$ cat config.mk
export PLATFORM = asap7
export DESIGN_NAME = free_list_flat
export DESIGN_NICKNAME = d
export VERILOG_FILES = /design/src/rtl/free_list_if.sv /design/src/rtl/free_list.sv /design/src/flat_wrapper.sv
export SDC_FILE = /design/constraint.sdc
export NUM_CORES = 1
export LEC_CHECK = 0
export ABC_AREA = 1
export BUFFER_PORTS_ARGS = -buffer_cell BUFx2_ASAP7_75t_R
export CORE_UTILIZATION = 50
export CORNER = TC
export CTS_CLUSTER_DIAMETER = 20
export DETAILED_ROUTE_END_ITERATION = 8
export GPL_ROUTABILITY_DRIVEN = 0
export PLACE_DENSITY_LB_ADDON = 0.12
export SETUP_SLACK_MARGIN = 30.0
export SLEW_MARGIN = 20
export SYNTH_ARGS = -nofsm -noshare
export SYNTH_HDL_FRONTEND = slang
export SYNTH_SLANG_ARGS = --single-unit
$ cat constraint.sdc
# times in ps, capacitances in fF
create_clock -name clock -period 1340 [get_ports clock]
set_clock_uncertainty 20 [all_clocks]
set_input_delay 67 -clock clock [delete_from_list [all_inputs] [get_ports clock]]
set_output_delay 67 -clock clock [all_outputs]
set_load 1 [all_outputs]
$ cat src/rtl/free_list_if.sv
// Rename/retire interface of the physical-register free list.
// Dispatch and retire drive the master side; the free list is the slave.
interface free_list_if #(
  parameter int unsigned WAYS     = 4,
  parameter int unsigned PRF      = 64,
  parameter int unsigned FL_DEPTH = PRF - 32
);
  localparam int unsigned TAG_W = $clog2(PRF);
  localparam int unsigned CNT_W = $clog2(FL_DEPTH) + 1;

  logic [WAYS-1:0]            alloc_en;
  logic [WAYS-1:0][TAG_W-1:0] alloc_tag;
  logic [CNT_W-1:0]           free_count;
  logic [WAYS-1:0]            ret_en;
  logic [WAYS-1:0][TAG_W-1:0] ret_old_tag;
  logic                       squash;
  logic                       fl_err;

  modport master (
    output alloc_en, ret_en, ret_old_tag, squash,
    input  alloc_tag, free_count, fl_err
  );

  modport slave (
    input  alloc_en, ret_en, ret_old_tag, squash,
    output alloc_tag, free_count, fl_err
  );
endinterface

$ cat src/rtl/free_list.sv
// Circular free list of PRF tags: dense in-order grants, retire reclaim, squash rollback.
// Optional FREE_LIST_CHECK_EN clamps over-allocation and raises sticky fl_err.
module free_list #(
  parameter int unsigned WAYS     = 4,
  parameter int unsigned PRF      = 64,
  parameter int unsigned FL_DEPTH = PRF - 32
) (
  input  logic        clock,
  input  logic        reset,
  free_list_if.slave  fl
);
  localparam int unsigned ARCH_REGS = 32;
  localparam int unsigned TAG_W     = $clog2(PRF);
  localparam int unsigned PTR_W     = $clog2(FL_DEPTH);
  localparam int unsigned CNT_W     = PTR_W + 1;

  logic [TAG_W-1:0] entries      [FL_DEPTH];
  logic [TAG_W-1:0] entries_next [FL_DEPTH];
  logic [PTR_W-1:0] head, arch_head, tail;
  logic [CNT_W-1:0] count;
  logic [CNT_W-1:0] alloc_ofs [WAYS];
  logic [CNT_W-1:0] ret_ofs   [WAYS];
  logic [CNT_W-1:0] n_a, n_r, n_grant;

  // Prefix popcounts give each way its dense slot offset.
  always_comb begin
    n_a = '0;
    n_r = '0;
    for (int i = 0; i < WAYS; i++) begin
      alloc_ofs[i] = n_a;
      ret_ofs[i]   = n_r;
      n_a = n_a + CNT_W'(fl.alloc_en[i]);
      n_r = n_r + CNT_W'(fl.ret_en[i]);
    end
  end

  always_comb begin
    for (int i = 0; i < WAYS; i++) begin
      fl.alloc_tag[i] = entries[head + PTR_W'(alloc_ofs[i])];
    end
  end

`ifdef FREE_LIST_CHECK_EN
  logic over;
  logic fl_err_q;
  assign over    = !fl.squash && (n_a > count);
  assign n_grant = over ? count : n_a;
  assign fl.fl_err = fl_err_q;
`else
  assign n_grant   = n_a;
  assign fl.fl_err = 1'b0;
`endif

  assign fl.free_count = count;

  // Retired tags land at tail; reset reloads the identity mapping above x0..x31.
  always_comb begin
    entries_next = entries;
    for (int i = 0; i < WAYS; i++) begin
      if (fl.ret_en[i]) begin
        entries_next[tail + PTR_W'(ret_ofs[i])] = fl.ret_old_tag[i];
      end
    end
    if (reset) begin
      for (int j = 0; j < FL_DEPTH; j++) begin
        entries_next[j] = TAG_W'(ARCH_REGS + 32'(j));
      end
    end
  end

  always_ff @(posedge clock) begin
    entries <= entries_next;
  end

  always_ff @(posedge clock) begin
    if (reset) begin
      head      <= '0;
      arch_head <= '0;
      tail      <= '0;
      count     <= CNT_W'(FL_DEPTH);
    end else begin
      tail      <= tail + PTR_W'(n_r);
      arch_head <= arch_head + PTR_W'(n_r);
      if (fl.squash) begin
        // Speculative grants are discarded by restoring head past this cycle's retirements.
        head  <= arch_head + PTR_W'(n_r);
        count <= CNT_W'(FL_DEPTH);
      end else begin
        head  <= head + PTR_W'(n_grant);
        count <= count - n_grant + n_r;
      end
    end
  end

`ifdef FREE_LIST_CHECK_EN
  always_ff @(posedge clock) begin
    if (reset) begin
      fl_err_q <= 1'b0;
    end else if (over) begin
      fl_err_q <= 1'b1;
      $error("free_list: over-allocation, requested %0d with %0d free", n_a, count);
    end
  end
`endif

endmodule
$ cat src/flat_wrapper.sv
// flat-port wrapper written by rule: the top's interface ports become plain ports
module free_list_flat 
#(
  parameter int unsigned WAYS     = 4,
  parameter int unsigned PRF      = 64,
  parameter int unsigned FL_DEPTH = PRF - 32
)
  (clock, reset, fl_alloc_en, fl_ret_en, fl_ret_old_tag, fl_squash, fl_alloc_tag, fl_free_count, fl_fl_err);
  free_list_if #(.WAYS(WAYS), .PRF(PRF), .FL_DEPTH(FL_DEPTH)) fl_i ();
  input  logic clock;
  input  logic reset;
  input wire logic [$bits(fl_i.alloc_en)-1:0] fl_alloc_en;
  input wire logic [$bits(fl_i.ret_en)-1:0] fl_ret_en;
  input wire logic [$bits(fl_i.ret_old_tag)-1:0] fl_ret_old_tag;
  input wire logic [$bits(fl_i.squash)-1:0] fl_squash;
  output wire logic [$bits(fl_i.alloc_tag)-1:0] fl_alloc_tag;
  output wire logic [$bits(fl_i.free_count)-1:0] fl_free_count;
  output wire logic [$bits(fl_i.fl_err)-1:0] fl_fl_err;
  assign fl_i.alloc_en = fl_alloc_en;
  assign fl_i.ret_en = fl_ret_en;
  assign fl_i.ret_old_tag = fl_ret_old_tag;
  assign fl_i.squash = fl_squash;
  assign fl_alloc_tag = fl_i.alloc_tag;
  assign fl_free_count = fl_i.free_count;
  assign fl_fl_err = fl_i.fl_err;
  free_list #(.WAYS(WAYS), .PRF(PRF), .FL_DEPTH(FL_DEPTH)) u_core (.clock(clock), .reset(reset), .fl(fl_i));
endmodule
# Word level (Yosys, flattened, before mapping)
# Index checks and enable logic that the tools add are counted.
[classes]
n_addsub = 17
magnitude_cmp = 12
n_mux = 29
bitwise_logic = 8
n_reduce_logical = 5
[ops]
columns = ["cell", "count"]
rows = [
  ["bitwise mux 192 bit", 4],
  ["two-way mux 192 bit", 4],
  ["binary-select mux 6 bit (select 5 bit)", 4],
  ["demux 6 bit (select 5 bit)", 4],
  ["two-way mux 6 bit", 12],
  ["greater-or-equal comparator 6 bit, second input constant", 8],
  ["inverter 5 -> 6 bit", 8],
  ["adder 5 bit", 7],
  ["adder 6 x 1 -> 6 bit", 4],
  ["less-than comparator 6 x 1 -> 1 bit, second input constant", 4],
  ["adder 5 x 1 -> 5 bit", 2],
  ["adder 6 bit", 1],
  ["subtractor 6 bit", 1],
  ["two-way mux 5 bit", 1],
  ["adder 1 x 1 -> 2 bit", 2],
  ["logical AND 1 bit", 4],
  ["OR reduction 2 bit", 1],
]
[word_totals]
regBits = 213
inputBits = 35
out_inout_bits = 31
word_cells = 107

# Depth between registers and ports, before layout
# Gate-level depths: netlist of run 1.
[logic_depth]
word_depth = 13
depth_mapped = 16
mapped_depth_nobuf = 13

# Worst setup path after synthesis of run 1
# No wires, ideal clock.
[synth_path]
path_type = "input to output"
start = "input fl_alloc_en[0]"
end = "output fl_alloc_tag[23]"
t_arrival_ps = 548.0
t_required_ps = 1253.0
path_slack_ps = 705.0
cell_stages = 15
path_buffers = 3
path_cell_list = "INVx1 FAx1 NAND2x1 BUFx2 INVx1 FAx1 BUFx2 INVx1 BUFx2 OA21x2 OA21x2 OAI21x1 AOI21x1 OAI21x1 NAND2x1"
[synth_via]
elab_chain_cells = 7
[synth_lines]
columns = ["element", "line", "rtl"]
rows = [
  ["start, declared", "flat_wrapper.sv:12", "input wire logic [$bits(fl_i.alloc_en)-1:0] fl_alloc_en;"],
  ["adder 1 x 1 -> 2 bit", "free_list.sv:32", "n_a = n_a + CNT_W'(fl.alloc_en[i]);"],
  ["adder 6 x 1 -> 6 bit", "free_list.sv:32", ""],
  ["adder 5 bit", "free_list.sv:39", "fl.alloc_tag[i] = entries[head + PTR_W'(alloc_ofs[i])];"],
  ["inverter 5 -> 6 bit (implied by the code)", "free_list.sv:39", ""],
  ["binary-select mux 6 bit (select 5 bit)", "free_list.sv:39", ""],
  ["two-way mux 6 bit (implied by the code) (2 in a row)", "free_list.sv:39", ""],
  ["end, declared", "flat_wrapper.sv:16", "output wire logic [$bits(fl_i.alloc_tag)-1:0] fl_alloc_tag;"],
]
# Every way passes these cells. The select of a mux whose other input is x is not followed.

# Final worst setup path of run 1
[layout_path]
start = "register u_core.head[0]"
end = "output fl_alloc_tag[9]"
[layout_via]
elab_chain_cells = 5
[layout_lines]
columns = ["element", "line", "rtl"]
rows = [
  ["start, declared", "free_list.sv:19", "logic [PTR_W-1:0] head, arch_head, tail;"],
  ["start signal, assigned", "free_list.sv:86", "head <= arch_head + PTR_W'(n_r);"],
  ["start signal, assigned", "free_list.sv:89", "head <= head + PTR_W'(n_grant);"],
  ["adder 5 x 1 -> 5 bit", "free_list.sv:39", ""],
  ["inverter 5 -> 6 bit (implied by the code)", "free_list.sv:39", ""],
  ["binary-select mux 6 bit (select 5 bit)", "free_list.sv:39", ""],
  ["two-way mux 6 bit (implied by the code) (2 in a row)", "free_list.sv:39", ""],
]
# Every way passes these cells. The select of a mux whose other input is x is not followed.

==> key figures, run 1 <==
Status
  • Outcome: finished, final reports clean

Pwr
  • Pwr Density: 3780 mW/mm²
  • Peak supply drop: 2100 µV
  • Leak pwr: 386 nW

Synthesis
  • Post-synthesis sequential area ratio: 0.149
  • Post-Syn Area: 415 µm²
  • Top_reg_cell synth: DFFHQNx1
  • Yosys top cell area share: 0.149
  • Ys Warns: 1
  • Flops & latches, synth: 213
  • Largest area contributor in the netlist: DFFHQNx1
  • Most instantiated cells after synthesis: AO21x1 (594), NAND2x1 (500), OA21x2 (402)
  • Mapped Nets: 3,999
  • Distinct cell type count after synthesis: 41
  • Post-synth ARST share: 0
  • Syn avg cell area: 0.105 µm²
  • Post-synthesis cell count: 3,950
  • Largest cells by area after synthesis: DFFHQNx1 (15%), AO21x1 (13%), NAND2x1 (11%)
  • Count leader, synth: AO21x1

Routing
  • Vias: 38,093
  • Drt total wl: 16.1 mm
  • WL per Instance: 3.98 µm
  • DR DRC count: 0
  • Initial DRC count: 892
  • Remaining antenna violation count: 0
  • DRT Pass-1 Iters: 4
  • Post-DR vias/cell: 9.40

Worst setup path
  • Setup crit end kind: primary output
  • Worst r2r path cells: 11
  • WP data required: 1253 ps
  • Startpoint Class: register
  • Critical-path maximum fanout: 39
  • Type of the worst setup path: register to primary output
  • Arr. time, crit path: 861 ps

Timing
  • Final hold vios: 0
  • Worst-margin pin slew: 269 ps
  • RSZ-0062 raised after global routing: no
  • Final setup viols: 0
  • Pins over their slew limit: 0
  • Slew headroom: 0.160
  • Fmax: 1.06 GHz
  • Final min period: 948 ps
  • Fin Hold WS: 12.1 ps
  • Total negative setup slack: 0 ps
  • Final period util: 0.707

Placed design
  • Port Buffers: 64
  • Post-detail-place hpwl: 11.7 mm
  • Placed Area: 409 µm²

Clock network
  • CTS tree: built
  • CTS Root Cell: BUFx8
  • Post CTS Setup Buffer Count: 0
  • CTS max path bufs: 3
  • Clock transition at the registers of the reported paths: 16 ps
  • Worst-skew pair later-pin latency: 89 ps
  • H-tree Lvls: 1
  • Num Clock Sinks: 213
  • CTS Buf Count: 16

Floorplanning
  • Initial Util: 0.504
  • Die width: 30.8 µm
  • Ports: 66
  • Row cnt: 106
  • Core Box Area: 824 µm²
  • Die area: 950 µm²
  • Die Ht: 30.8 µm

Final layout
  • Layout area overhead: 0.397%
  • Layout Nets: 3,826
  • Share of post-route cells with drive strength above 1: 0.210
  • Fin util: 0.506
  • Diode count: 0
  • Finished layout cell area: 417 µm²

Worst hold path
  • Hold Path Depth: 3
  • Worst hold path type: input port to register

Run
  • Max-capacitance violation count: 0

Global routing
  • First-pass GRT wire length: 21.9 mm
  • Tot GR Track Use: 0.195
  • Largest net degree at the start of global routing: 133
  • GRT Residual Overflow: 0
  • Number of global-route vias before repair: 30,115
[critical path: stages, from the launching register on]
cell,delay [ps]
DFFHQNx3,118
INVx3,70
NAND2x1,129
NOR2x1,45
XOR2x2,100
INVx1,97
BUFx3,61
AO21x1,36
OAI21x1,15
NOR2x1,17
OAI21x1,20
NAND2x1,11
BUFx2,21
[what timing repair did]
item	CTS	global route
endpoints found under the hold margin	3	0
gates resized for setup	0	0
hold buffers	2	0
[path summary, 6_finish.rpt]
kind	slack (ps)	from	to
setup reg to reg	668	u_core.tail[0]	u_core.entries[117]
setup / recovery	392	u_core.head[0]	fl_alloc_tag[9]
hold / removal	12	fl_squash	u_core.head[4]
hold reg to reg	55	u_core.arch_head[4]	u_core.arch_head[4]
[layout make-up]
class	instances	area [µm²]
Clock buffer	24	6.15
Clock inverter	4	0.656
Fill cell	4825	407
Inverter	372	16.8
Multi-Input combinational cell	3069	315
Sequential cell	213	62.1
Tap cell	266	7.76
Tie cell	1	0.0437
Timing Repair Buffer	104	8.92
[layout by cell type (no fill, tap or decap), types with 30 or more instances in the layout]
| master | netlist | routed |
|---|---|---|
| BUFx3 | 11 | 32 |
| OAI21x1 | 363 | 363 |
| AO21x1 | 594 | 594 |
| BUFx2 | 279 | 67 |
| DFFHQNx1 | 213 | 212 |
| AND2x2 | 118 | 118 |
| NAND3x1 | 33 | 33 |
| INVx1 | 348 | 344 |
| AND3x1 | 118 | 118 |
| AOI21x1 | 343 | 343 |
| NAND2x1 | 500 | 500 |
| NOR2x1 | 299 | 299 |
| AOI211x1 | 32 | 32 |
| OA21x2 | 402 | 402 |
| OR3x1 | 30 | 30 |
| OAI22x1 | 34 | 34 |
[cell families after synthesis]
| group | count (synthesis) | synth area share |
|---|---|---|
| xor+xnor | 34 | 0.0131 |
| simple gates | 1162 | 0.260 |
| fa+ha+maj | 14 | 0.00688 |
| flops | 213 | 0.149 |
| other cells | 1 | 0.000105 |
| compound gates | 1859 | 0.477 |
| buf+inv | 667 | 0.0932 |
[stage by stage]
stage	total power, mW	setup slack (ps)	instances
2_1_floorplan	1.21	705	3950
5_1_grt	1.61	378	4053
4_1_cts	1.55	411	4050
3_3_place_gp	1.37	484	4020
6_report	1.58	392	4053
3_5_place_dp	1.38	468	4020
[routing by layer]
metal	wire (µm)	global-route usage	vias up
M1	-	-	13069
M2	5600	0.460	20851
M3	6920	0.349	3825
M4	3170	0.118	324
M5	397	0.0311	20
M6	32	0.00273	4
M7	8	0.000871	-
[where the power goes]
part           internal (mW)  switching, mW  leakage [nW]
logic                  0.462          0.654           330
registers              0.240         0.0422          46.3
clock network         0.0976         0.0808          10.1
total                  0.799          0.777           386
[flip-flops by register name (all words and copies together) (netlist names)]
signal                flops
u_core.arch_head          5
u_core.entries          192
u_core.fl.free_count      6
u_core.head               5
u_core.tail               5
Power figures use the tool's default switching activity.
==> run 2: changes to the inputs <==
--- a/config.mk
+++ b/config.mk
@@ -5,7 +5,7 @@
 export SDC_FILE = /design/constraint.sdc
 export NUM_CORES = 1
 export LEC_CHECK = 0
-export ABC_AREA = 1
+export ABC_AREA = 0
 export BUFFER_PORTS_ARGS = -buffer_cell BUFx2_ASAP7_75t_R
 export CORE_UTILIZATION = 50
 export CORNER = TC
==> constraint.sdc (replaced) <==
# times in ps, capacitances in fF
create_clock -name clock -period 875 [get_ports clock]
set_clock_uncertainty 20 [all_clocks]
set_input_delay 43.75 -clock clock [delete_from_list [all_inputs] [get_ports clock]]
set_output_delay 43.75 -clock clock [all_outputs]
set_load 1 [all_outputs]
==> run 2 against run 1 <==
Net effect:
- synthesized cell count fell by 17%
- sequential share of layout area is 2.2 points higher
- global-route usage is 0.89 points higher
- worst setup slack lost 300 ps
- critical path depth fell by 4
- non-clock buffer count is 1 lower
- sequential power rose by 65%
- die area fell by 11%
- via count shrank 4.1%
- power increased by 36%
- critical endpoint is now fl_alloc_tag[10]
==> key figures, run 2 <==
Status
  • Outcome: finished, final reports clean

Pwr
  • Leak pwr: 345 nW
  • Peak supply drop: 3340 µV
  • Pwr Density: 5900 mW/mm²

Final layout
  • Fin util: 0.504
  • Diode count: 0
  • Layout area overhead: -0.692%
  • Commonest non-fill, non-tap cells in the layout: OA211x2 (369), NAND2x1 (345), AND2x2 (246)
  • Biggest register: u_core.entries
  • Commonest non-fill, non-tap cell in the layout: OA211x2
  • Max FFs per register: 192
  • Share of post-route cells with drive strength above 1: 0.340
  • Layout Nets: 3,130
  • Fill cell count: 3,924

Clock network
  • H-tree Lvls: 1
  • CTS Buf Count: 15
  • Clock transition at the registers of the reported paths: 20 ps
  • CTS max path bufs: 3
  • Post CTS Setup Buffer Count: 0
  • CTS tree: built
  • Num Clock Sinks: 213
  • CTS Root Cell: BUFx8
  • Worst-skew pair later-pin latency: 93 ps

Routing
  • Wire length on M3: 6.80 mm
  • Routed M4 length: 3.18 mm
  • Drt total wl: 15.4 mm
  • Initial DRC count: 1,748
  • Remaining antenna violation count: 0
  • DR DRC count: 0
  • DRT Pass-1 Iters: 5
  • Post-DR vias/cell: 10.9
  • Vias: 36,518
  • WL per Instance: 4.61 µm
  • M2 WL: 4.44 mm

Worst setup path
  • Crit. path cell count: 8
  • Reg-to-reg startpoint: u_core.tail[0]
  • Worst R2R Setup Slack: 190 ps
  • Crit-path cells: INVx2, AO21x1, NAND2x1, OA211x2, OR3x1, AO32x1, OA21x2, BUFx2
  • Biggest cell delay along the critical path: 122 ps
  • Crit path max-delay family: compound AO/OA/AOI/OAI gates
  • Worst r2r path cells: 8
  • Critical-path top delay cell: NAND2x1
  • WP data required: 811 ps
  • Arr. time, crit path: 722 ps
  • Setup crit start: u_core.head[0]
  • Startpoint Class: register
  • CP bufs+invs: 2
  • CP endpoint: fl_alloc_tag[10]
  • Critical-path maximum fanout: 29
  • Type of the worst setup path: register to primary output
  • Setup crit end kind: primary output
  • FF-to-FF End: u_core.entries[18]

Floorplanning
  • Die width: 29.1 µm
  • Die area: 845 µm²
  • Ports: 66
  • Die Ht: 29.1 µm
  • Row cnt: 99
  • Initial Util: 0.508
  • Core Box Area: 722 µm²

Timing
  • Pins over their slew limit: 0
  • Slew headroom: 0.166
  • Final hold vios: 0
  • Final min period: 786 ps
  • Final setup viols: 0
  • Total negative setup slack: 0 ps
  • Worst-margin pin slew: 267 ps
  • RSZ-0062 raised after global routing: no
  • Final worst slack: 89.0 ps
  • Fmax: 1.27 GHz
  • Final period util: 0.898

Synthesis
  • Largest cells by area after synthesis: DFFHQNx1 (17%), OA211x2 (12%), AO221x1 (9.7%)
  • Count leader, synth: OA211x2
  • Syn avg cell area: 0.112 µm²
  • Mapped Nets: 3,334
  • Distinct cell type count after synthesis: 53
  • Post-Syn Area: 366 µm²
  • Yosys top cell area share: 0.170
  • Post-synthesis sequential area ratio: 0.170
  • Ys Warns: 1
  • Top_reg_cell synth: DFFHQNx1
  • Post-synthesis cell count: 3,285
  • Post-synth ARST share: 0
  • Most instantiated cells after synthesis: OA211x2 (369), NAND2x1 (345), BUFx2 (276)
  • Largest area contributor in the netlist: DFFHQNx1
  • Flops & latches, synth: 213

Global routing
  • Number of global-route vias before repair: 29,685
  • GRT Residual Overflow: 0
  • Largest net degree at the start of global routing: 76
  • First-pass GRT wire length: 20.6 mm
  • Tot GR Track Use: 0.204

Placed design
  • Port Buffers: 64
  • Post-detail-place hpwl: 10.6 mm
  • Dpl ws: 133 ps

Worst hold path
  • Worst hold path type: input port to register

Run
  • Max-capacitance violation count: 0
[run 2: final cells by class]
| type | instances | area [µm²] | area share |
|---|---|---|---|
| Multi-Input combinational cell | 2561 | 271 | 0.745 |
| Sequential cell | 213 | 62.2 | 0.171 |
| Timing Repair Buffer | 103 | 8.84 | 0.0243 |
| Inverter | 186 | 8.31 | 0.0228 |
| Tap cell | 248 | 7.23 | 0.0199 |
| Clock buffer | 24 | 6.09 | 0.0167 |
| Clock inverter | 2 | 0.262 | 0.000721 |
| Tie cell | 1 | 0.0437 | 0.000120 |
[run 2: repair_timing]
item,4_1_cts,5_1_grt
resized for setup,0,0
hold buffers,4,0
hold endpoints to repair,7,0
[run 2: kinds of logic after synthesis]
family	synth area share
buffers and inverters	0.0910
xor gates and xnor gates	0.0211
DFF	0.170
adders and majority gates	0.00816
AOI/OAI and AO/OA	0.417
other	0.000119
and+or+nand+nor	0.293
[run 2: routing by layer]
layer	GRT usage	vias up	part of all wire
M3	0.381	4667	0.44
M1	-	11868	-
M7	0	-	0
M6	0.00101	0	0.0029
M2	0.433	19217	0.29
M5	0.0719	46	0.060
M4	0.119	720	0.21
[run 2: power breakdown]
group          switching [mW]  internal [mW]  total [mW]
clock network           0.121          0.147       0.268
logic                   0.762          0.652        1.41
registers              0.0991          0.366       0.465
total                   0.982           1.17        2.15
[run 2: stage by stage]
stage                     hold slack, ps  std cells  instance area [µm²]  total power, mW
final                               11.1       3338                  364             2.15
after floorplan                     41.6       3285                  366             1.63
after global routing                8.63       3338                  364             2.18
after CTS                           3.90       3336                  363             2.10
after global placement              47.6       3306                  357             1.83
after detailed placement            49.7       3306                  357             1.84
[run 2: worst min-delay path by stage]
stage / endpoint / cells after the start / start / slack [ps]
after floorplan: u_core.entries[31] / 2 / fl_ret_old_tag[19] / 42
after detailed placement: u_core.arch_head[4] / 2 / u_core.arch_head[4] / 50
final: u_core.entries[46] / 2 / reset / 11
after CTS: u_core.entries[127] / 2 / reset / 4
after global routing: u_core.entries[46] / 2 / reset / 9
after global placement: u_core.arch_head[4] / 2 / u_core.arch_head[4] / 48
[run 2: worst reg2reg max path, stage by stage (launching register included)]
cell      delay [ps]
DFFHQNx1         117
FAx1             190
INVx1             32
AND3x1           101
AND4x1            77
OR3x1             46
NOR2x1            18
OR4x1             39
OA211x2           36
==> run 3: changes to the inputs <==
--- a/config.mk
+++ b/config.mk
@@ -7,7 +7,9 @@
 export LEC_CHECK = 0
 export ABC_AREA = 0
 export BUFFER_PORTS_ARGS = -buffer_cell BUFx2_ASAP7_75t_R
-export CORE_UTILIZATION = 50
+export CELL_PAD_IN_SITES_DETAIL_PLACEMENT = 1
+export CELL_PAD_IN_SITES_GLOBAL_PLACEMENT = 2
+export CORE_UTILIZATION = 41
 export CORNER = TC
 export CTS_CLUSTER_DIAMETER = 20
 export DETAILED_ROUTE_END_ITERATION = 8
==> run 3 against run 2 <==
Net effect:
- routed wire length up 9.9%
- power is 1.8% higher
- maximum frequency up 0.20%
- die area is 20% higher
- design area is 0.79% higher
- final cell count up 1.0%
- register-to-register slack is essentially flat
- sequential share of layout area shrank 0.13 points
- non-clock buffer count rose by 4
- critical path depth rose by 2
- worst setup slack better by 1.6 ps
==> key figures, run 3 (synthesis results as in run 2) <==
Routing
  • Drt total wl: 16.9 mm
  • DR DRC count: 0
  • Initial DRC count: 1,386
  • WL per Instance: 5.02 µm
  • Remaining antenna violation count: 0
  • DRT Pass-1 Iters: 5
  • Post-DR vias/cell: 10.8
  • Vias: 36,253

Clock network
  • Number of gates resized after CTS: 0
  • CTS tree: built
  • CTS Root Cell: BUFx8
  • Clock transition at the registers of the reported paths: 15 ps
  • H-tree Lvls: 1
  • CTS max path bufs: 3
  • Worst-skew pair later-pin latency: 89 ps
  • CTS Buf Count: 16
  • Num Clock Sinks: 213

Worst setup path
  • Reg-to-reg startpoint: u_core.tail[0]
  • Crit-path cells: INVx2, BUFx3, AO21x1, BUFx3, NAND2x1, OA211x2, OR3x1, AO32x1, OA21x2, BUFx2
  • Most common cell on crit path: BUFx3
  • Critical-path maximum fanout: 40
  • Setup crit end kind: primary output
  • Arr. time, crit path: 721 ps
  • WP data required: 811 ps
  • Worst R2R Setup Slack: 191 ps
  • Type of the worst setup path: register to primary output
  • Critical-path top delay cell: DFFHQNx3
  • FF-to-FF End: u_core.entries[18]
  • Biggest cell delay along the critical path: 118 ps
  • Setup crit start: u_core.head[1]
  • Startpoint Class: register
  • Worst r2r path cells: 8

Floorplanning
  • Die area: 0.00102 mm²
  • Row cnt: 110
  • Core Box Area: 887 µm²
  • Initial Util: 0.413
  • Die width: 31.9 µm
  • Ports: 66
  • Die Ht: 31.9 µm

Worst hold path
  • WHS Endpoint: u_core.entries[50]
  • Hold Path Depth: 3
  • Min-Delay Startpoint: reset
  • Worst hold path type: input port to register

Timing
  • Final setup viols: 0
  • Final min period: 784 ps
  • Total negative setup slack: 0 ps
  • Final hold vios: 0
  • Final period util: 0.896
  • Pins over their slew limit: 0
  • Fmax: 1.27 GHz
  • RSZ-0062 raised after global routing: no
  • Slew headroom: 0.235
  • Worst-margin pin slew: 245 ps

Pwr
  • Flop pwr share: 0.215
  • Switching share of total power: 0.457
  • Total power draw: 2.19 mW
  • Clock share of power: 0.133
  • Net Sw Power: 1.00 mW
  • Gate power share: 0.652
  • Internal: 1.19 mW
  • Leak pwr: 347 nW
  • Peak supply drop: 2060 µV
  • Pwr Density: 5960 mW/mm²

Global routing
  • GRT Residual Overflow: 0
  • First-pass GRT wire length: 22.4 mm
  • Largest net degree at the start of global routing: 129
  • Number of global-route vias before repair: 30,300
  • Tot GR Track Use: 0.191

Placed design
  • Placed Area: 358 µm²
  • Post-detail-place hpwl: 11.7 mm
  • Port Buffers: 64

Run
  • Max-capacitance violation count: 0

Final layout
  • Area occupied by registers: 62.2 µm²
  • Commonest non-fill, non-tap cell in the layout: OA211x2
  • Fin util: 0.414
  • Fill cell count: 5,769
  • Finished layout cell area: 367 µm²
  • Biggest register: u_core.entries
  • Layout area overhead: 0.0873%
  • Area occupied by multi-input gates: 271 µm²
  • Share of post-route cells with drive strength above 1: 0.341
  • Layout Nets: 3,135
  • Diode count: 0
  • Commonest non-fill, non-tap cells in the layout: OA211x2 (369), NAND2x1 (345), AND2x2 (246)
  • Max FFs per register: 192

Status
  • Outcome: finished, final reports clean
## run 3: how the worst max path moves through the flow
stage	endpoint	slack, ps	cells past startpoint
after floorplan	fl_alloc_tag[22]	317	13
after detailed placement	fl_alloc_tag[22]	148	13
after CTS	fl_alloc_tag[10]	91	10
after global placement	fl_alloc_tag[22]	157	13
final	fl_alloc_tag[10]	91	10
after global routing	fl_alloc_tag[10]	78	10
## run 3: timing repair
item / 4_1_cts / 5_1_grt
hold buffers: 7 / 0
setup buffers: 0 / 0
hold endpoints to repair: 16 / 0
## run 3: area by class of cell
class / count / area share
clock buffers: 26 / 0.0188
repair buffers: 107 / 0.0264
flip-flops and latches: 213 / 0.170
multi-input cells: 2561 / 0.739
inverters: 186 / 0.0226
well taps: 276 / 0.0219
clock inverters: 2 / 0.00191
tie cells: 1 / 0.000119
## run 3: worst max-delay path: cells and delay by family, from the launching register on
family,cells,cell delay [ps]
AOI/OAI and AO/OA,4,190
buffers and inverters,4,154
DFF,1,118
and+or+nand+nor,2,130
## run 3: power by group through the flow
stage	registers, mW	logic [mW]	clock network [mW]
2_1_floorplan	0.421	1.21	0
3_3_place_gp	0.475	1.38	0
3_5_place_dp	0.475	1.39	0
4_1_cts	0.466	1.40	0.289
5_1_grt	0.472	1.46	0.298
6_report	0.471	1.43	0.290
## run 3: through the flow
stage,worst slack [ps],cells,hold slack [ps]
after global routing,78.5,3372,11.9
after CTS,90.7,3370,6.47
after detailed placement,148,3335,50.0
after global placement,157,3335,47.5
final,90.6,3372,13.3
after floorplan,317,3285,41.6
## run 3: routing by layer
metal	up-vias	GRT usage	wire length, µm
M1	11878	-	-
M2	20177	0.428	5820
M3	3706	0.370	7690
M4	480	0.0871	2670
M5	6	0.0465	678
M6	6	0.00308	27
M7	-	0.00292	29
